## src/rtl/half_sub_311.sv

```systemverilog
// half_sub_311: registered 1-bit half subtractor with valid qualifier and saturating borrow counter
module half_sub_311 #(
   parameter int CNT_W = 8
) (
   input  logic             clk,
   input  logic             rst,
   input  logic             in_valid,
   input  logic             x_311,
   input  logic             y_311,
   output logic             d_311,
   output logic             b_311,
   output logic             out_valid,
   output logic [CNT_W-1:0] borrow_cnt
);
   logic d_q, d_d, b_q, b_d, v_q, v_d;
   logic [CNT_W-1:0] cnt_q, cnt_d;
   always_comb begin
      d_d   = in_valid ? x_311 ^ y_311 : d_q;
      b_d   = in_valid ? ~x_311 & y_311 : b_q;
      v_d   = in_valid;
      cnt_d = (in_valid && !x_311 && y_311 && !(&cnt_q)) ? cnt_q + 1'b1 : cnt_q;
   end
   always_ff @(posedge clk) begin
      if (rst) begin
         d_q   <= 1'b0;
         b_q   <= 1'b0;
         v_q   <= 1'b0;
         cnt_q <= '0;
      end else begin
         d_q   <= d_d;
         b_q   <= b_d;
         v_q   <= v_d;
         cnt_q <= cnt_d;
      end
   end
   assign d_311      = d_q;
   assign b_311      = b_q;
   assign out_valid  = v_q;
   assign borrow_cnt = cnt_q;
endmodule

```

## config.mk

```make
export PLATFORM = asap7
export DESIGN_NAME = half_sub_311
export DESIGN_NICKNAME = d
export VERILOG_FILES = /design/src/rtl/half_sub_311.sv
export SDC_FILE = /design/constraint.sdc
export NUM_CORES = 1
export LEC_CHECK = 0
export BUFFER_PORTS_ARGS = -buffer_cell BUFx2_ASAP7_75t_R
export CORE_ASPECT_RATIO = 1.4
export CORE_MARGIN = 2
export CORE_UTILIZATION = 30
export CORNER = TC
export CTS_BUF_LIST = BUFx16f_ASAP7_75t_R
export CTS_CLUSTER_SIZE = 16
export DETAILED_ROUTE_END_ITERATION = 16
export GPL_TIMING_DRIVEN = 0
export SLEW_MARGIN = 0
export SYNTH_ARGS = -nofsm -noshare
export SYNTH_HDL_FRONTEND = slang
export SYNTH_SLANG_ARGS = --single-unit
export TNS_END_PERCENT = 30
```

## constraint.sdc

```tcl
# times in ps, capacitances in fF
create_clock -name clk -period 300 [get_ports clk]
set_input_delay 15 -clock clk [delete_from_list [all_inputs] [get_ports clk]]
set_output_delay 15 -clock clk [all_outputs]
set_load 10 [all_outputs]
```

## asap7_excerpts/config.mk

```make
# From asap7/config.mk (excerpt)
# The design's config.mk overrides what is set with ?=.
export DONT_USE_CELLS          = *x1p*_ASAP7* *xp*_ASAP7*
export DONT_USE_CELLS          += SDF* ICG*
export PLACE_DENSITY ?= 0.60
export MIN_ROUTING_LAYER       ?= M2
export MIN_CLK_ROUTING_LAYER   ?= M4
export MAX_ROUTING_LAYER       ?= M7
```

## asap7_excerpts/tech.lef

```lef
# From asap7/lef/asap7_tech_1x_201209.lef (excerpt)
LAYER M2
  TYPE ROUTING ;
  DIRECTION HORIZONTAL ;
  WIDTH 0.018 ;
  PITCH 0.045 0.036 ;
END M2
LAYER M3
  TYPE ROUTING ;
  DIRECTION VERTICAL ;
  PITCH 0.036 ;
  WIDTH 0.018 ;
END M3
LAYER M4
  TYPE ROUTING ;
  DIRECTION HORIZONTAL ;
  PITCH 0.048 ;
  WIDTH 0.024 ;
END M4
LAYER M5
  TYPE ROUTING ;
  DIRECTION VERTICAL ;
  PITCH 0.048 ;
  WIDTH 0.024 ;
END M5
LAYER M6
  TYPE ROUTING ;
  DIRECTION HORIZONTAL ;
  PITCH 0.064 ;
  WIDTH 0.032 ;
END M6
LAYER M7
  TYPE ROUTING ;
  DIRECTION VERTICAL ;
  PITCH 0.064 ;
  WIDTH 0.032 ;
  TYPE ROUTING ;
  DIRECTION VERTICAL ;
END M7
# From asap7/lef/asap7sc7p5t_28_R_1x_220121a.lef (excerpt)
SITE asap7sc7p5t
  CLASS CORE ;
  SIZE 0.054 BY 0.270 ;
END asap7sc7p5t
```

## asap7_excerpts/setRC.tcl

```tcl
# From asap7/setRC.tcl (excerpt)
# Resistance in kohm and capacitance in fF, per um of wire. Final timing uses extracted values instead.
set_layer_rc -layer M2 -resistance 4.62311E-02 -capacitance 1.84542E-01
set_layer_rc -layer M3 -resistance 3.63251E-02 -capacitance 1.53955E-01
set_layer_rc -layer M4 -resistance 2.03083E-02 -capacitance 1.89434E-01
set_layer_rc -layer M5 -resistance 1.93005E-02 -capacitance 1.71593E-01
set_layer_rc -layer M6 -resistance 1.18619E-02 -capacitance 1.76146E-01
set_layer_rc -layer M7 -resistance 1.25311E-02 -capacitance 1.47030E-01
set_wire_rc -signal -resistance 3.23151E-02 -capacitance 1.73323E-01
set_wire_rc -clock -resistance 5.13971E-02 -capacitance 1.44549E-01
```

## asap7_excerpts/cells.lib

```liberty
/* Excerpt of the cell library that the flow read, with its values unchanged. Cells: for some kinds
   of gate, the type with the most total area after synthesis of run 1. It also covers part of the
   worst setup path after layout of run 1. Some of that path's arcs have their delay table, with
   only the index points near the path's slews and loads. Where several tables fit an arc's edges,
   the slowest sets its delay; tables that set no delay on this path are left out. Further tables
   are examples, with their first few index points only. All files have the units and conditions of
   the first. Everything else is left out. */
/* asap7/lib/NLDM/asap7sc7p5t_AO_RVT_TT_nldm_211120.lib.gz */
library (asap7sc7p5t_AO_RVT_TT_nldm_211120) {
  delay_model : table_lookup;
  capacitive_load_unit (1,ff);
  leakage_power_unit : "1pW";
  time_unit : "1ps";
  voltage_unit : "1V";
  nom_temperature : 25;
  nom_voltage : 0.7;
  operating_conditions (PVT_0P7V_25C) {
    process : 1;
    temperature : 25;
    voltage : 0.7;
  }
  lu_table_template (delay_template_7x7_x1) {
    variable_1 : input_net_transition;
    variable_2 : total_output_net_capacitance;
  }
  cell (AO21x1_ASAP7_75t_R) {
    area : 0.08748;
    pin (Y) {
      direction : output;
      function : "(A1 * A2) + (B)";
      max_capacitance : 46.08;
      timing () {
        related_pin : "B";
        timing_sense : positive_unate;
        timing_type : combinational;
        when : "(!A1 * A2)";
        cell_fall (delay_template_7x7_x1) {
          index_1 ("40, 80");
          index_2 ("0.72, 1.44, 2.88");
          values ( \
            "28.9417, 32.0751, 37.433", \
            "35.149, 38.4277, 43.9538" \
          );
        }
      }
    }
    pin (A1) {
      direction : input;
      capacitance : 0.556025;
    }
    pin (A2) {
      direction : input;
      capacitance : 0.57002;
    }
    pin (B) {
      direction : input;
      capacitance : 0.570737;
    }
  }
}
/* asap7/lib/NLDM/asap7sc7p5t_INVBUF_RVT_TT_nldm_220122.lib.gz */
library (asap7sc7p5t_INVBUF_RVT_TT_nldm_211120) {
  power_lut_template (power_template_7x7_x1) {
    variable_1 : input_transition_time;
    variable_2 : total_output_net_capacitance;
  }
  cell (INVx1_ASAP7_75t_R) {
    area : 0.04374;
    leakage_power () {
      value : 51.1588;
    }
    pin (Y) {
      direction : output;
      function : "!A";
      max_capacitance : 46.08;
      internal_power () {
        related_pin : "A";
        rise_power (power_template_7x7_x1) {
          index_1 ("5, 10, 20");
          index_2 ("0.72, 1.44");
          values ( \
            "0.121576, 0.124757", \
            "0.116237, 0.119238", \
            "0.114365, 0.116262" \
          );
        }
      }
    }
    pin (A) {
      direction : input;
      capacitance : 0.619928;
    }
  }
}
/* asap7/lib/NLDM/asap7sc7p5t_OA_RVT_TT_nldm_211120.lib.gz */
library (asap7sc7p5t_OA_RVT_TT_nldm_211120) {
  lu_table_template (delay_template_7x7_x1) {
    variable_1 : input_net_transition;
    variable_2 : total_output_net_capacitance;
  }
  cell (OA211x2_ASAP7_75t_R) {
    area : 0.11664;
    pin (Y) {
      direction : output;
      function : "(A1 * B * C) + (A2 * B * C)";
      max_capacitance : 92.16;
      timing () {
        related_pin : "A2";
        timing_sense : positive_unate;
        timing_type : combinational;
        cell_fall (delay_template_7x7_x1) {
          index_1 ("10, 20, 40");
          index_2 ("1.44, 2.88");
          values ( \
            "32.887, 36.8456", \
            "35.7935, 39.7477", \
            "42.454, 46.3592" \
          );
        }
      }
    }
    pin (A1) {
      direction : input;
      capacitance : 0.488092;
    }
    pin (A2) {
      direction : input;
      capacitance : 0.516908;
    }
    pin (B) {
      direction : input;
      capacitance : 0.393812;
    }
    pin (C) {
      direction : input;
      capacitance : 0.404454;
    }
  }
  cell (OA21x2_ASAP7_75t_R) {
    area : 0.10206;
    leakage_power () {
      value : 177.822;
    }
    pin (Y) {
      direction : output;
      function : "(A1 * B) + (A2 * B)";
      max_capacitance : 92.16;
    }
    pin (A1) {
      direction : input;
      capacitance : 0.554684;
    }
    pin (A2) {
      direction : input;
      capacitance : 0.584891;
    }
    pin (B) {
      direction : input;
      capacitance : 0.572654;
    }
  }
}
/* asap7/lib/NLDM/asap7sc7p5t_SEQ_RVT_TT_nldm_220123.lib */
library (asap7sc7p5t_SEQ_RVT_TT_nldm_220123) {
  lu_table_template (delay_template_7x7) {
    variable_1 : input_net_transition;
    variable_2 : total_output_net_capacitance;
  }
  power_lut_template (passive_power_template_7x1) {
    variable_1 : input_transition_time;
  }
  cell (DFFHQNx1_ASAP7_75t_R) {
    area : 0.2916;
    leakage_power () {
      value : 229.737;
    }
    pin (QN) {
      direction : output;
      function : "IQN";
      max_capacitance : 46.08;
      timing () {
        related_pin : "CLK";
        timing_sense : non_unate;
        timing_type : rising_edge;
        cell_fall (delay_template_7x7) {
          index_1 ("5, 10, 20");
          index_2 ("2.88, 5.76");
          values ( \
            "58.9449, 71.3712", \
            "60.6831, 73.1098", \
            "63.9543, 76.3841" \
          );
        }
      }
    }
    pin (CLK) {
      direction : input;
      capacitance : 0.474736;
      internal_power () {
        when : "(!D * !QN)";
        fall_power (passive_power_template_7x1) {
          index_1 ("5, 10, 20");
          values ( \
            "0.573837, 0.570405, 0.564506" \
          );
        }
      }
    }
    pin (D) {
      direction : input;
      capacitance : 0.558822;
    }
    ff (IQN,IQNN) {
      clocked_on : "CLK";
      next_state : "!D";
    }
  }
}
/* asap7/lib/NLDM/asap7sc7p5t_SIMPLE_RVT_TT_nldm_211120.lib.gz */
library (asap7sc7p5t_SIMPLE_RVT_TT_nldm_211120) {
  lu_table_template (delay_template_7x7_x1) {
    variable_1 : input_net_transition;
    variable_2 : total_output_net_capacitance;
  }
  cell (OR3x1_ASAP7_75t_R) {
    area : 0.08748;
    pin (Y) {
      direction : output;
      function : "(A) + (B) + (C)";
      max_capacitance : 46.08;
      timing () {
        related_pin : "B";
        timing_sense : positive_unate;
        timing_type : combinational;
        cell_fall (delay_template_7x7_x1) {
          index_1 ("20, 40, 80");
          index_2 ("1.44, 2.88, 5.76");
          values ( \
            "34.5532, 40.4876, 50.7821", \
            "39.0772, 45.0603, 55.3883", \
            "46.0072, 52.2006, 62.8343" \
          );
        }
      }
    }
    pin (A) {
      direction : input;
      capacitance : 0.591509;
    }
    pin (B) {
      direction : input;
      capacitance : 0.553062;
    }
    pin (C) {
      direction : input;
      capacitance : 0.553348;
    }
  }
  cell (OR5x1_ASAP7_75t_R) {
    area : 0.11664;
    pin (Y) {
      direction : output;
      function : "(A) + (B) + (C) + (D) + (E)";
      max_capacitance : 46.08;
      timing () {
        related_pin : "E";
        timing_sense : positive_unate;
        timing_type : combinational;
        cell_fall (delay_template_7x7_x1) {
          index_1 ("10, 20, 40");
          index_2 ("2.88, 5.76");
          values ( \
            "58.3369, 70.1981", \
            "60.2208, 72.0801", \
            "63.4548, 75.3126" \
          );
        }
      }
    }
    pin (A) {
      direction : input;
      capacitance : 0.516661;
    }
    pin (B) {
      direction : input;
      capacitance : 0.469667;
    }
    pin (C) {
      direction : input;
      capacitance : 0.468006;
    }
    pin (D) {
      direction : input;
      capacitance : 0.468636;
    }
    pin (E) {
      direction : input;
      capacitance : 0.505944;
    }
  }
}
```

# Word level (Yosys, flattened, before mapping)
# Index checks and enable logic that the tools add are counted.
[totals]
regBits = 11
in_bits = 5
out_inout_bits = 11
elab_cells = 14
[op_classes]
addsub = 1
bitwise_logic = 3
reduce_logical = 6
[ops]
columns = ["cell", "n"]
rows = [
  ["$add A8 B1 Y8 const B", 1],
  ["$reduce_and A8 Y1", 1],
  ["$logic_and A1 B1 Y1", 3],
  ["$logic_not A1 Y1", 2],
  ["$and A1 B1 Y1", 1],
  ["$not A1 Y1", 1],
  ["$xor A1 B1 Y1", 1],
]

# Logic depth before layout (Yosys ltp)
# Gate-level depths: netlist of run 1.
[logic_depth]
word_depth = 4
mapped_depth = 5
ltp_nobuf = 4

# Least setup slack after synthesis of run 1
# Ideal clock, no wire load.
[synth_path]
path_kind = "register to register"
from = "register cnt_q[3], in the netlist borrow_cnt[3]"
to = "register cnt_q[7], in the netlist borrow_cnt[7]"
setup_ps = 20.8
t_arrival_ps = 212.9
t_required_ps = 279.2
setup_slack_ps = 66.2
path_stages_with_launch = 5
path_buffers = 0
synth_period_minus_slack_ps = 233.8
path_cell_list = "DFFHQNx1 > OR3x1 > OR5x1 > OR3x1 > AOI21x1"
[synth_between]
elab_chain_cells = 3
word_cells_on_any_way = 4
classes_between = "1 x add/sub; 3 x reduce/logical"
[synth_rtl]
columns = ["item", "line", "text"]
rows = [
  ["start, declared", "16", "logic [CNT_W-1:0] cnt_q, cnt_d;"],
  ["start signal, assigned", "33", "cnt_q <= cnt_d;"],
  ["parallel branches: the longest is 3 deep, another holds $add A8 B1 Y8", "--", ""],
]
# Several ways; the timed one is not identified.
# A chain may end at the register's enable or synchronous reset.

# Worst setup path in the final report of run 1
[layout_path]
from = "register cnt_q[3], in the netlist borrow_cnt[3]"
to = "register cnt_q[5], in the netlist borrow_cnt[5]"
# Same word-level chain as after synthesis.

# The excerpt's cells in the synthesized netlist of run 1
[synth_cell_usage]
columns = ["lib_cell", "n", "area_um2"]
rows = [
  ["DFFHQNx1", 11, 3.208],
  ["INVx1", 15, 0.656],
  ["OA21x2", 6, 0.612],
  ["OR3x1", 5, 0.437],
  ["AO21x1", 3, 0.262],
  ["OA211x2", 2, 0.233],
  ["OR5x1", 1, 0.117],
  ["other types (14)", 21, 2.143],
  ["total", 64, 7.669],
]

# Slew, load and delay along the final worst setup path of run 1
# Extracted parasitics: loads include the wires, and delays are computed at the effective capacitance, not at the whole load.
[layout_path_start]
path_kind = "register to register"
launch_clk_at_ps = 34.5
[layout_arcs]
columns = ["lib_cell", "pins", "edges", "input_wire_delay_ps", "in_slew_ps", "fanout", "load_fF", "cell_delay_ps", "t_out_ps"]
rows = [
  ["DFFHQNx1", "CLK->QN", "rise->fall", 0.0, 8.0, 5, 4.10, 65.1, 99.5],
  ["OR3x1", "B->Y", "fall->fall", 0.4, 44.5, 3, 2.37, 43.6, 143.5],
  ["OR5x1", "E->Y", "fall->fall", 0.2, 24.1, 5, 4.20, 66.1, 209.8],
  ["AO21x1", "B->Y", "fall->fall", 0.2, 42.2, 2, 1.21, 31.4, 241.4],
  ["OA211x2", "A2->Y", "fall->fall", 0.1, 13.8, 1, 0.58, 31.6, 273.1],
]
[layout_path_end]
t_arrival_ps = 273.1
t_required_ps = 329.6
setup_slack_ps = 56.5

==> flow_metrics.py, run 1 <==
metrics = {
    "flow_run": {
        "max_cap_viol_count": 0,
    },
    "final_layout": {
        "design_area_um2": 11.0,
        "fin_cells": 125,
        "area_delta_synth_final_pct": 43.3,
        "filler_cell_count": 142,
        "antenna_cells": 0,
        "fin_nets": 89,
        "layout-drive-gt1-share_pct": 38.6,
    },
    "place": {
        "routabilityCongestion": 0.504,
        "postPlaceCellArea_um2": 9.99,
        "dpl.cell_count": 121,
        "portBuffers": 15,
        "dp_hpwl_um": 124,
    },
    "die": {
        "coreArea_um2": 23.9,
        "die_area_um2": 82.6,
        "die_y_um": 9.98,
        "row_count": 21,
        "start_util_pct": 32.1,
        "die_w_um": 8.27,
        "ios": 16,
    },
    "synth": {
        "yosys.area.top_type_share_pct": 41.8,
        "avgSynthCellArea_um2": 0.120,
        "yosys_warnings": 1,
        "postSynthNetCount": 69,
        "synth-compound-area-share_pct": 19.8,
        "synthCells": 64,
        "synth-main-ff-cell": "DFFHQNx1",
        "synthTopCellsByArea": "DFFHQNx1 42%, INVx1 8.6%, OA21x2 8.0%, NOR2x1 5.7%, OR3x1 5.7%",
        "synth_top_cell_by_area": "DFFHQNx1",
        "synth_xor_area_share_pct": 2.09,
        "synth_most_common_cell": "INVx1",
        "synth_comb_area_leader": "simple AND/OR/NAND/NOR gates",
        "yosysUniqueCellTypes": 21,
        "synthArstFlopShare_pct": 0,
        "ys_ff_latch": 11,
        "synth_area_um2": 7.67,
        "yosysSeqAreaShare_pct": 41.8,
        "yosys.area_share.adder_pct": 0,
        "synth_common_cells": "15 x INVx1, 11 x DFFHQNx1, 6 x OA21x2",
        "yosys.area_share.simple_pct": 26.8,
    },
    "sta": {
        "final.setup_skew_ps": 1.11,
        "rsz0062_at_grt": "false",
        "tns_ps": 0,
        "finalHoldViolCount": 0,
        "fin_crit_sh_pct": 81.2,
        "relSlewSlack_pct": 83.9,
        "setup_violations": 0,
        "fmax_mhz": 4110,
        "fin_crit_ps": 244,
        "finalMaxSlewViolations": 0,
        "worst_pin_slew_ps": 51.5,
    },
    "clocking": {
        "cts_tree": "done",
        "cts_setup_buffers": 0,
        "cts_inserted_buffers": 3,
        "cts-root-buf": "BUFx16f",
        "clock_path_buffers": 2,
        "clk_latency_ps": 35,
        "htree_levels": 1,
        "ctsHoldBuffers": 0,
        "cts-resized-gates": 0,
        "clk_pin_slew_ps": 8,
        "clock_sinks": 11,
    },
    "routing": {
        "first_pass_iters": 2,
        "post_drt_wl_per_cell_um": 1.17,
        "via_per_inst": 4.61,
        "postRouteAntennaNets": 0,
        "finalWirelength_um": 146,
        "dr_total_vias": 576,
        "drt-initial-drc-count": 12,
        "drc_errors": 0,
    },
    "power_and_ir_drop": {
        "combPwrFrac_pct": 7.4,
        "pwr_density_cell_nw_per_um2": 13300,
        "p_int_w": 0.000118,
        "sw_frac_of_total_pct": 19.1,
        "power_w": 0.000147,
        "pwr-share-clk_pct": 61.4,
        "peakVddDrop_mv": 8.38,
        "p_sw_w": 0.0000280,
        "leakagePower_nw": 9.88,
        "p_seq_share_pct": 31.2,
    },
    "hold_path": {
        "hold_class": "in -> reg",
    },
    "worst_setup_path": {
        "cp-start-kind": "register",
        "critPathCaptureType": "register",
        "cp_top_family": "simple AND/OR/NAND/NOR gates",
        "required_ps": 330,
        "cpPeakStageDelay_ps": 66,
        "crit_type": "reg -> reg",
        "worstPathCellList": "OR3x1, OR5x1, AO21x1, OA211x2",
        "slowest_stage": "OR5x1",
        "path_buf_inv": 0,
        "crit_path_max_fanout": 5,
        "critPathArrivalTime_ps": 273,
    },
    "grt": {
        "grt_overflow": 0,
        "grt_usage_pct": 2.32,
        "grt_pass1_vias": 574,
        "grt_pass1_wl_um": 244,
        "grt_max_degree": 9,
    },
    "run_status": {
        "outcome": "finished clean",
    },
}
[cell usage in the layout, fill, tap and decap left out]
cell / n
AND2x2: 1
AND3x1: 1
AND3x2: 1
AND4x1: 2
AND5x1: 1
AO21x1: 3
AOI211x1: 1
AOI21x1: 1
BUFx16f: 3
BUFx2: 16
DFFHQNx1: 11
INVx1: 16
NAND2x1: 1
NOR2x1: 5
OA211x2: 2
OA21x2: 6
OAI21x1: 1
OR2x2: 2
OR3x1: 5
OR4x1: 2
OR5x1: 1
XOR2x2: 1
[cells by family after synthesis]
group | after synthesis
AOI/OAI and AO/OA | 14
xor gates and xnor gates | 1
buffers and inverters | 16
DFF | 11
and+or+nand+nor | 22
[flip-flops by register name, summed over array words and instances, names as in the netlist]
name	count
borrow_cnt	8
b_311	1
d_311	1
out_valid	1
[power by group through the flow]
stage                     clock network (W)  registers (W)    logic, W
after floorplan                           0      0.0000465  0.00000746
after global placement                    0      0.0000465   0.0000109
after detailed placement                  0      0.0000465   0.0000109
after CTS                         0.0000905      0.0000457   0.0000109
after global routing              0.0000926      0.0000457   0.0000112
final                             0.0000899      0.0000457   0.0000108
[worst reg2reg max path, stage delays in order, from the launching register on]
cell and delay, ps:
DFFHQNx1 65, OR3x1 44, OR5x1 66, AO21x1 32
OA211x2 32
[per-layer routing]
metal  GRT usage (%)  share of wire, %  routed length [µm]
M2              3.81                36                  52
M3              4.28                45                  66
M4              2.40                15                  22
M5             0.998               2.7                   4
M6                 0                 0                   0
M7                 0                 0                   0
[path summary, 6_finish.rpt]
kind	start	to	slack (ps)	cells after the start
worst max-delay path	borrow_cnt[3]	borrow_cnt[5]	56	4
worst max register to register	borrow_cnt[3]	borrow_cnt[5]	56	4
worst min register to register	borrow_cnt[7]	borrow_cnt[7]	58	1
worst min-delay path	rst	borrow_cnt[7]	1	2
[per-stage QoR]
step | hold slack, ps | worst slack, ps | utilization, %
after floorplan | 9.71 | 66.2 | -
after global placement | 38.1 | 57.6 | 41.8
after detailed placement | 38.6 | 56.4 | 41.8
after CTS | 1.18 | 56.2 | 46.0
after global routing | 2.06 | 48.7 | 46.0
final | 1.03 | 56.5 | 46.0
[final cells by class]
cell class	count	area (µm²)	area share (%)
inverter	15	0.656	5.97
tap	42	1.22	11.1
clock inverter	1	0.0437	0.398
multi-input combinational	37	3.73	34.0
sequential	11	3.21	29.2
buffer	1	0.0729	0.663
timing repair buffer	15	1.09	9.95
clock buffer	3	0.962	8.75
No activity file was read; power rests on OpenSTA's default activity.
==> run 2, diff against run 1 <==
- ABC_AREA: default -> 1
- clock period: 300 -> 240 ps (I/O delays scaled with it)
==> flow_metrics.py, run 2 <==
metrics = {
    "grt": {
        "grt_usage_pct": 2.70,
        "grt_max_degree": 8,
        "grt_overflow": 0,
        "grt_pass1_vias": 736,
        "grt_pass1_wl_um": 329,
    },
    "final_layout": {
        "design_area_um2": 13.9,
        "antenna_cells": 0,
        "layout-drive-gt1-share_pct": 31.8,
        "fin_util_pct": 44.1,
        "fin_nets": 113,
        "mostFrequentLayoutCell": "INVx1",
        "most-common-layout-cells": "18 x INVx1, 15 x NAND2x1, 15 x BUFx2",
        "area_delta_synth_final_pct": 36.1,
        "largest_register_ffs": 8,
    },
    "hold_path": {
        "hold_class": "in -> reg",
        "holdPathEnd": "borrow_cnt[7]",
        "min_path_cells": 2,
        "min_from": "rst",
    },
    "flow_run": {
        "max_cap_viol_count": 0,
    },
    "power_and_ir_drop": {
        "power_w": 0.000189,
        "leakagePower_nw": 11.9,
        "peakVddDrop_mv": 5.09,
        "pwr_density_cell_nw_per_um2": 13600,
    },
    "worst_setup_path": {
        "cp-start-kind": "register",
        "crit_path_max_fanout": 5,
        "reg2reg_slack_ps": 19,
        "reg2reg_to": "borrow_cnt[0]",
        "critPathArrivalTime_ps": 242,
        "r2r_start": "borrow_cnt[3]",
        "required_ps": 261,
        "rr_worst_depth": 6,
        "critPathCaptureType": "register",
        "crit_type": "reg -> reg",
    },
    "routing": {
        "drc_errors": 0,
        "dr_total_vias": 690,
        "via_per_inst": 4.45,
        "drt-initial-drc-count": 20,
        "postRouteAntennaNets": 0,
        "first_pass_iters": 2,
        "finalWirelength_um": 189,
        "post_drt_wl_per_cell_um": 1.22,
    },
    "synth": {
        "synthCells": 86,
        "synthArstFlopShare_pct": 0,
        "synth_common_cells": "17 x INVx1, 15 x NAND2x1, 11 x DFFHQNx1",
        "synth_area_um2": 10.2,
        "yosys_warnings": 1,
        "synth-main-ff-cell": "DFFHQNx1",
        "synth_most_common_cell": "INVx1",
        "synth_top_cell_by_area": "DFFHQNx1",
        "yosysUniqueCellTypes": 17,
        "avgSynthCellArea_um2": 0.119,
        "postSynthNetCount": 91,
        "yosys.area.top_type_share_pct": 31.4,
        "synthTopCellsByArea": "DFFHQNx1 31%, NAND2x1 13%, NOR2x2 8.6%, AOI21x1 8.0%, NOR2x1 7.7%",
        "yosysSeqAreaShare_pct": 31.4,
        "ys_ff_latch": 11,
    },
    "clocking": {
        "clk_latency_ps": 35,
        "ctsHoldBuffers": 0,
        "cts-root-buf": "BUFx16f",
        "clock_sinks": 11,
        "cts_tree": "done",
        "htree_levels": 1,
        "clock_path_buffers": 2,
        "clk_pin_slew_ps": 8,
        "cts_inserted_buffers": 3,
    },
    "sta": {
        "finalMaxSlewViolations": 0,
        "fin_crit_sh_pct": 92.1,
        "rsz0062_at_grt": "false",
        "final.setup_skew_ps": 1.13,
        "fin_crit_ps": 221,
        "worst_pin_slew_ps": 76.1,
        "finalHoldViolCount": 0,
        "setup_violations": 0,
        "timing.hold.ws_ps": 2.89,
        "fmax_mhz": 4520,
        "tns_ps": 0,
        "relSlewSlack_pct": 76.2,
    },
    "die": {
        "ios": 16,
        "start_util_pct": 32.4,
        "die_w_um": 8.93,
        "die_area_um2": 97.3,
        "coreArea_um2": 31.5,
        "row_count": 24,
        "die_y_um": 10.9,
    },
    "run_status": {
        "outcome": "finished clean",
    },
    "place": {
        "portBuffers": 14,
        "dp_hpwl_um": 158,
        "routabilityCongestion": 0.485,
        "postPlaceCellArea_um2": 12.6,
    },
}
[run 2: cell count changes after synthesis, sizes merged, moves of 3 or more]
cell | previous run | this run
INV | 15 | 18
NOR2 | 5 | 15
NAND2 | 1 | 16
OAI21 | 1 | 4
AOI21 | 1 | 7
OR3 | 5 | 0
NAND3 | 0 | 3
OA21 | 6 | 1
[run 2: per-layer routing]
layer	share of wire, %	up-vias	routed length [µm]	global-route usage (%)
M1	-	304	-	-
M2	34	346	64	4.80
M3	52	25	99	5.27
M4	5.3	15	10	1.28
M5	7.4	0	14	1.88
M6	0	0	0	0
M7	0	-	0	0
[run 2: stage by stage]
stage                     setup WS, ps  std cells
after detailed placement          1.61        148
after global routing              8.74        155
after CTS                         5.95        152
final                             19.0        155
after global placement            2.38        148
after floorplan                   16.0         86
[run 2: critical path, stage by stage, from the launching register on]
cell and delay (ps):
DFFHQNx1 70, NOR2x2 28, NAND2x2 28, INVx2 11, AOI21x1 31, NOR2x1 25, NOR2x2 13
[run 2: final cells by class]
type / count / area (µm²)
inverter: 18 / 0.802
fill: 170 / 17.6
timing repair buffer: 17 / 1.28
tap: 48 / 1.40
buffer: 1 / 0.0729
multi-input combinational: 56 / 6.12
sequential: 11 / 3.21
clock buffer: 3 / 0.962
clock inverter: 1 / 0.0437
[run 2: worst max-delay path by stage]
stage             startpoint       endpoint  cells after the start
2_1_floorplan  borrow_cnt[0]  borrow_cnt[0]                      6
3_3_place_gp   borrow_cnt[0]  borrow_cnt[0]                      6
3_5_place_dp   borrow_cnt[0]  borrow_cnt[0]                      6
4_1_cts        borrow_cnt[0]  borrow_cnt[0]                      6
5_1_grt        borrow_cnt[3]  borrow_cnt[0]                      6
6_report       borrow_cnt[3]  borrow_cnt[0]                      6
[run 2: cell families after synthesis]
| group | share of synthesized area, % |
|---|---|
| buf+inv | 8.57 |
| compound gates | 17.3 |
| simple gates | 38.0 |
| xor+xnor | 4.71 |
| flops | 31.4 |
[run 2: where the power goes]
group | internal [W] | switching, W
Sequential | 0.0000566 | 0.000000877
Clock | 0.0000870 | 0.0000268
Combinational | 0.00000516 | 0.0000121
[run 2: repair_timing]
action / CTS / global route
setup endpoints to repair: 0 / 1
endpoints found under the hold margin: 0 / 0
gates resized for setup: 0 / 0
setup buffers: 0 / 3
